[src/rtl/alu_pkg.sv]
// Shared ALU definitions: result width, result record layout, stat width.
// Used by the ALU test controller and the result collector.
package alu_pkg;

  localparam int ALU_W  = 7;
  localparam int STAT_W = 8;

  typedef struct packed {
    logic             cf;
    logic             gz;
    logic [ALU_W-1:0] res;
  } alu_rec_t;

  function automatic alu_rec_t mk_rec(
    input logic             cf,
    input logic             gz,
    input logic [ALU_W-1:0] res
  );
    alu_rec_t r;
    r.cf  = cf;
    r.gz  = gz;
    r.res = res;
    return r;
  endfunction

endpackage

[src/rtl/result_fifo.sv]
// First-word-fall-through FIFO: memory, read/write pointers, level.
// Ports: push_i/wdata_i write side, pop_i/rdata_o/valid_o read side, level_o.
module result_fifo #(
  parameter  int W     = 9,
  parameter  int DEPTH = 4,
  localparam int LW    = $clog2(DEPTH) + 1
) (
  input  logic          clk,
  input  logic          rst_n,
  input  logic          push_i,
  input  logic [W-1:0]  wdata_i,
  input  logic          pop_i,
  output logic [W-1:0]  rdata_o,
  output logic          valid_o,
  output logic [LW-1:0] level_o
);

  localparam int PW = $clog2(DEPTH);
  localparam logic [LW-1:0] FULL_L = LW'(DEPTH);

  logic [W-1:0]  mem_q [DEPTH];
  logic [PW-1:0] wptr_q;
  logic [PW-1:0] rptr_q;
  logic [LW-1:0] level_q;
  logic [LW-1:0] level_d;
  logic          pop_ok;
  logic          push_ok;

  // Self-protecting: pop needs data, push needs room or a same-cycle pop.
  assign pop_ok  = pop_i && (level_q != '0);
  assign push_ok = push_i && ((level_q < FULL_L) || pop_ok);

  always_comb begin
    level_d = level_q;
    unique case ({push_ok, pop_ok})
      2'b10:   level_d = level_q + LW'(1);
      2'b01:   level_d = level_q - LW'(1);
      default: level_d = level_q;
    endcase
  end

  always_ff @(posedge clk) begin
    if (push_ok) mem_q[wptr_q] <= wdata_i;
  end

  always_ff @(posedge clk or negedge rst_n) begin
    if (!rst_n) begin
      wptr_q  <= '0;
      rptr_q  <= '0;
      level_q <= '0;
    end else begin
      if (push_ok) wptr_q <= wptr_q + PW'(1);
      if (pop_ok)  rptr_q <= rptr_q + PW'(1);
      level_q <= level_d;
    end
  end

  assign rdata_o = mem_q[rptr_q];
  assign valid_o = (level_q != '0);
  assign level_o = level_q;

endmodule

[src/rtl/alu_result_collector.sv]
// Captures ALU results {cf,gz,res} into a FWFT FIFO, ready/valid output,
// plus sticky overflow and running stats (count, carries, max, sum).
module alu_result_collector
  import alu_pkg::*;
#(
  parameter  int DATA_W = ALU_W,
  parameter  int DEPTH  = 4,
  localparam int LW     = $clog2(DEPTH) + 1
) (
  input  logic              clk,
  input  logic              rst_n,
  input  logic              in_valid,
  input  logic [DATA_W-1:0] in_res,
  input  logic              in_gz,
  input  logic              in_cf,
  input  logic              out_ready,
  output logic              out_valid,
  output logic [DATA_W+1:0] out_data,
  output logic [LW-1:0]     level,
  output logic              overflow,
  output logic [STAT_W-1:0] res_count,
  output logic [STAT_W-1:0] carry_count,
  output logic [DATA_W-1:0] res_max,
  output logic [DATA_W+2:0] res_sum
);

  localparam int SW = DATA_W + 3;
  localparam logic [LW-1:0] FULL_L = LW'(DEPTH);

  logic              pop;
  logic              push;
  logic              drop;
  logic [LW-1:0]     lvl;
  logic              ovf_q,  ovf_d;
  logic [STAT_W-1:0] cnt_q,  cnt_d;
  logic [STAT_W-1:0] cc_q,   cc_d;
  logic [DATA_W-1:0] max_q,  max_d;
  logic [SW-1:0]     sum_q,  sum_d;

  assign pop  = out_valid && out_ready;
  assign push = in_valid && ((lvl < FULL_L) || pop);
  assign drop = in_valid && !push;

  result_fifo #(
    .W     (DATA_W + 2),
    .DEPTH (DEPTH)
  ) u_fifo (
    .clk     (clk),
    .rst_n   (rst_n),
    .push_i  (push),
    .wdata_i ({in_cf, in_gz, in_res}),
    .pop_i   (pop),
    .rdata_o (out_data),
    .valid_o (out_valid),
    .level_o (lvl)
  );

  always_comb begin
    ovf_d = ovf_q | drop;
    cnt_d = cnt_q;
    cc_d  = cc_q;
    max_d = max_q;
    sum_d = sum_q;
    if (push) begin
      if (cnt_q != '1)         cnt_d = cnt_q + STAT_W'(1);
      if (in_cf && cc_q != '1) cc_d  = cc_q + STAT_W'(1);
      if (in_res > max_q)      max_d = in_res;
      sum_d = sum_q + SW'(in_res);
    end
  end

  always_ff @(posedge clk or negedge rst_n) begin
    if (!rst_n) begin
      ovf_q <= 1'b0;
      cnt_q <= '0;
      cc_q  <= '0;
      max_q <= '0;
      sum_q <= '0;
    end else begin
      ovf_q <= ovf_d;
      cnt_q <= cnt_d;
      cc_q  <= cc_d;
      max_q <= max_d;
      sum_q <= sum_d;
    end
  end

  assign level       = lvl;
  assign overflow    = ovf_q;
  assign res_count   = cnt_q;
  assign carry_count = cc_q;
  assign res_max     = max_q;
  assign res_sum     = sum_q;

endmodule

[config.mk]
export PLATFORM = ihp-sg13g2
export DESIGN_NAME = alu_result_collector
export DESIGN_NICKNAME = d
export VERILOG_FILES = /design/src/rtl/alu_pkg.sv /design/src/rtl/result_fifo.sv /design/src/rtl/alu_result_collector.sv
export SDC_FILE = /design/constraint.sdc
export NUM_CORES = 1
export LEC_CHECK = 0
export BUFFER_PORTS_ARGS = -buffer_cell sg13g2_buf_2
export CORE_MARGIN = 20
export CORE_UTILIZATION = 25
export DETAILED_ROUTE_END_ITERATION = 12
export HOLD_SLACK_MARGIN = 0.03
export PLACE_DENSITY = 0.39
export SLEW_MARGIN = 20
export SYNTH_ARGS = -nofsm -noshare
export SYNTH_HDL_FRONTEND = slang
export SYNTH_HIERARCHICAL = 1
export SYNTH_SLANG_ARGS = --single-unit
[constraint.sdc]
create_clock -name clk -period 4.5 [get_ports clk]
set_input_delay 0.45 -clock clk [delete_from_list [all_inputs] [get_ports clk]]
set_output_delay 0.45 -clock clk [all_outputs]
set_load 0.005 [all_outputs]
Word-level counts from Yosys, hierarchy flattened:

Memory sizes are Yosys's and may differ from the RTL's.
Index checks and enable logic that the tools add are counted.

* $add $sub $neg: 7
* magnitude comparators: 2
* eq/ne operators: 4
* multiplexer cells: 3
* bitwise gates (word level): 1
* reduce and logical (&&, ||, !) cells: 14

Operators by type and width (number)
* $add 8x1->8 const B: 2
* $ne 8x8->1 const B: 2
* $add 10x7->10: 1
* $gt 7x7->1: 1
* $logic_and 1x1->1: 6
* $pmux 3 s2: 1
* $reduce_and 2->1: 3
* $add 2x1->2 const B: 2
* $add 3x1->3 const B: 1
* $lt 3x3->1 const B: 1
* $reduce_bool 3->1: 1
* $sub 3x1->3 const B: 1
* $eq 2x1->1 const B: 1
* $eq 2x2->1 const B: 1
* $logic_or 1x1->1: 2
* $mux 1: 2
* $reduce_bool 2->1: 1
* $logic_not 1->1: 1
* $or 1x1->1: 1

* register bits after elaboration: 41
* memory bits (writable): 36
* bits of input ports: 13
* output and inout port bits: 47
* word-level logic and storage cells: 40
* memories kept: 1

Memory list
* u_fifo.mem_q: words 4, bits a word 9, read ports 1, clocked after Yosys merged registers in 0, write ports 1, RTL line result_fifo.sv:21 `logic [W-1:0] mem_q [DEPTH];`

Logic depth before layout (Yosys ltp):

* depth in word-level cells: 7
* mapped depth: 12
* gate-level depth less buffers: 9

Hierarchy:

Netlist, hierarchy kept.

By module, submodules not included
* result_fifo: instances 1, cells an instance 134, area each 3619.7 µm², sequential area each 2106.5 µm²
* alu_result_collector: instances 1, cells an instance 192, area each 3296.7 µm², sequential area each 1665.6 µm²

Least setup slack after synthesis:

OpenSTA, ideal clock, no wires.

* path type: flip-flop to flip-flop
* start point: reg u_fifo.level_q[2], in the netlist u_fifo/level_o[2]
* end point: mem u_fifo.mem_q[1][0]
* setup time: 0.122 ns
* arrival time: 1.535 ns
* required time: 4.378 ns
* path slack: 2.843 ns
* stages on the path, launching flop included: 13
* buffers on the path: 4
* period minus slack after synthesis: 1.657 ns
* path through: dfrbpq_1 or2_1 nand2b_1 nand2_2 a21o_1 buf_4 inv_2 buf_1 buf_8 nand3_1 nor2_2 buf_8 mux2_1

* longest elaborated chain between the ends: 7
* elaborated cells between the ends (all ways): 10
* those cells by class: order compare: 1; mux: 2; reduce/logical: 7

RTL lines
* from (decl): RTL line result_fifo.sv:24 `logic [LW-1:0] level_q;`
* from (signal assigned): RTL line result_fifo.sv:54 `level_q <= level_d;`
* $reduce_bool 3->1: RTL line result_fifo.sv:59 `assign valid_o = (level_q != '0);`
* named net out_valid: RTL line alu_result_collector.sv:17 `output logic out_valid,`
* $logic_and 1x1->1: RTL line alu_result_collector.sv:40 `assign pop = out_valid && out_ready;`
* $logic_or 1x1->1: RTL line alu_result_collector.sv:41 `assign push = in_valid && ((lvl < FULL_L) || pop);`
* $logic_and 1x1->1: RTL line alu_result_collector.sv:41
* named net push: RTL line alu_result_collector.sv:31 `logic push;`
* $logic_and 1x1->1: RTL line result_fifo.sv:31 `assign push_ok = push_i && ((level_q < FULL_L) || pop_ok);`
* $mux 1: RTL line result_fifo.sv:43 `if (push_ok) mem_q[wptr_q] <= wdata_i;`
* $mux 1 (implied by the code): RTL line result_fifo.sv:43
* to (decl): RTL line result_fifo.sv:21

The timed path passes the listed nets, and every way through them passes these cells.

Final worst setup path:

* start point: reg u_fifo.rptr_q[0]
* end point: out out_data[4]

* longest elaborated chain between the ends: 1

RTL lines
* from (decl): RTL line result_fifo.sv:23 `logic [PW-1:0] rptr_q;`
* from (signal assigned): RTL line result_fifo.sv:53 `if (pop_ok) rptr_q <= rptr_q + PW'(1);`
* $mem_v2 4x9
* to (decl): RTL line alu_result_collector.sv:18 `output logic [DATA_W+1:0] out_data,`

No other way between the ends.

==> results_dict.tcl <==
set metrics [dict create \
    cp.arrival_ps 1350 \
    mostFrequentLayoutCells "dfrbpq_1 (77), buf_2 (59), mux2_1 (42), tiehi (36), buf_1 (25)" \
    die_w_um 206 \
    wl_per_cell_um 29.3 \
    grt_pass1_wl_mm 20.5 \
    hpwl_mm 10.2 \
    dp_worst_setup_slack_ps 2730 \
    grt_antenna_before_repair 0 \
    first_pass_iters 4 \
    numCtsBuffers 17 \
    ys_types 36 \
    syn2layout_area_growth_pct 22.3 \
    clk_latency_ps 300 \
    hold_buffers 0 \
    endpoint "out_data[4]" \
    viasPerCell 5.75 \
    fp.dieH_um 206 \
    required_ps 4050 \
    crit_path_start_kind "flip-flop" \
    rr_worst_depth 10 \
    max_freq_mhz 555 \
    final_nets 465 \
    status "complete, but fails checks" \
    n_antenna_cell 0 \
    worstMarginPinSlew_ps 446 \
    vias 2605 \
    hold_violations 0 \
    peakVddDrop_uv 1150 \
    post_cts_resized 0 \
    finalClockSkew_ps 9.32 \
    overflow 0 \
    cts_buffer_depth 2 \
    synth_area_mm2 0.00692 \
    violations "max-fanout violations" \
    regToRegEndpoint "res_sum[8]$_DFFE_PN0P_" \
    end_kind "output port" \
    layout_setup_ws_ps 2700 \
    drv_fanout 1 \
    crit_path_start "u_fifo/rptr_q[0]$_DFFE_PN0P_" \
    nWellTaps 0 \
    cts_setup_buffers 0 \
    crit_slowest_cell "buf_1" \
    postRouteAntennaNets 0 \
    ys_seq_elements 77 \
    cts_tree "done" \
    portBuffers 59 \
    final_common_cell "dfrbpq_1" \
    crit_type "flip-flop to output port" \
    synth_flop_cell "dfrbpq_1" \
    grt_max_degree 17 \
    metal3_length_mm 6.57 \
    crit_chain "buf_1 -> mux4_1 -> buf_2" \
    placementRows 43 \
    clk_pin_slew_ps 30 \
    worstPathMaxFanout 8 \
    whs_path_depth 1 \
    die_area_mm2 0.0426 \
    cts.sinks 77 \
    hold_path_class "flip-flop to flip-flop" \
    worst-r2r-setup-slack_ps 2780 \
    seq_area_frac_synth_pct 54.5 \
    ios 60 \
    pwr_density_cell_mw_per_mm2 369 \
    cts_root_buf "buf_8" \
    fin_tns_setup_ps 0 \
    drv_cap 0 \
    relSlewSlack_pct 82.2 \
    max_stage_delay_ps 390 \
    reg2reg_from "u_fifo/level_o[1]$_DFFE_PN0P_" \
    syn_inst 326 \
    htreeDepth 4 \
    drc 0 \
    drive_gt1_share_pct 18.8 \
    yosysWarnings 4 \
    slew_viol_final 0 \
    fin_crit_sh_pct 40.1 \
    place.gp.congestion 0.512 \
    period_needed_ps 1800 \
    grt_pass1_vias 2964 \
    rsz0062_at_grt "false" \
    drtIter0Drc 66 \
    nFillCells 1772 \
    grtUsageTotal_pct 4.40 \
    setup_violations 0 \
    core_area_mm2 0.0270 \
    wl_mm 13.3 \
    start_util_pct 25.6 \
    wl_metal2_mm 6.69 \
    power_leakage_nw 1210 \
    syn_area_per_cell_um2 21.2 \
    wl_metal4_um 30 \
]
power breakdown:
group / switching [mW] / internal (mW)
clock: 0.235 / 0.533
sequential: 0.168 / 1.37
combinational: 0.327 / 0.481
total: 0.730 / 2.39
worst max-delay path: cells and delay by family, from the launching register on:
kind     cells  cell delay [ps]
buf+inv      2              480
mux          1              340
flops        1              240
how the worst min path moves through the flow:
stage	to	startpoint	slack [ps]
after floorplan	res_sum[9]$_DFFE_PN0P_	res_sum[9]$_DFFE_PN0P_	260
after global placement	overflow$_DFF_PN0_	overflow$_DFF_PN0_	270
after detailed placement	res_sum[9]$_DFFE_PN0P_	res_sum[9]$_DFFE_PN0P_	280
after CTS	res_sum[9]$_DFFE_PN0P_	res_sum[9]$_DFFE_PN0P_	280
final	res_sum[9]$_DFFE_PN0P_	res_sum[9]$_DFFE_PN0P_	270
after global routing	res_sum[9]$_DFFE_PN0P_	res_sum[9]$_DFFE_PN0P_	290
cell usage after synthesis, types with 4 or more instances:
master,count,share of area (%)
nand2b_1,12,1.6
nor2_1,13,1.4
nand3_1,20,2.6
mux4_1,9,5.0
inv_1,12,0.94
a21oi_1,18,2.4
a221oi_1,4,0.84
xnor2_1,17,3.6
dfrbpq_1,77,55
buf_8,5,1.7
nor3_1,6,0.79
mux2_1,42,11
nand2_1,19,2.0
o21ai_1,10,1.3
and2_1,6,0.79
xor2_1,10,2.1
nor2b_1,9,1.2
metal layers:
layer / track usage (%) / vias to the layer above / share of wire (%)
Metal1: - / 1429 / -
Metal2: 10.0 / 1166 / 50
Metal3: 7.82 / 10 / 49
Metal4: 0 / 0 / 0.23
Metal5: 0 / - / 0
registers in the layout, indices dropped and copies added (netlist names):
signal          cells
u_fifo/mem_q       36
res_sum            10
carry_count         8
res_count           8
res_max             7
u_fifo/level_o      3
u_fifo/rptr_q       2
u_fifo/wptr_q       2
overflow            1
stage by stage:
| stage | area (um^2) | std cells | total power [mW] | hold slack (ps) | utilization [%] |
|---|---|---|---|---|---|
| detailed placement | 7690 | 433 | 2.39 | 275 | 28.5 |
| CTS | 8460 | 453 | 3.17 | 280 | 31.3 |
| global route | 8460 | 453 | 3.30 | 292 | 31.3 |
| finish | 8460 | 453 | 3.12 | 272 | 31.3 |
| global placement | 7690 | 433 | 2.39 | 272 | 28.5 |
| floorplan | 7170 | 361 | 2.07 | 264 | - |
cell type report:
type | count | area (um^2) | area share (%)
timing repair buffer | 84 | 717 | 8.47
tie | 36 | 261 | 3.09
multi-input combinational | 223 | 2870 | 33.9
inverter | 13 | 72.6 | 0.858
clock buffer | 17 | 749 | 8.86
clock inverter | 3 | 16.3 | 0.193
sequential | 77 | 3770 | 44.6
logic make-up (layout without fill, tap and decap cells):
kind of cell    Yosys count  in the layout  share of synthesized area (%)
xor+xnor                 27             27                           5.67
mux                      51             51                           16.0
simple gates            107            107                           14.2
other cells               1             36                          0.105
flops                    77             77                           54.5
compound gates           38             38                           5.64
buf+inv                  25            117                           3.83
Note: power is estimated with default switching activity, not from simulation.
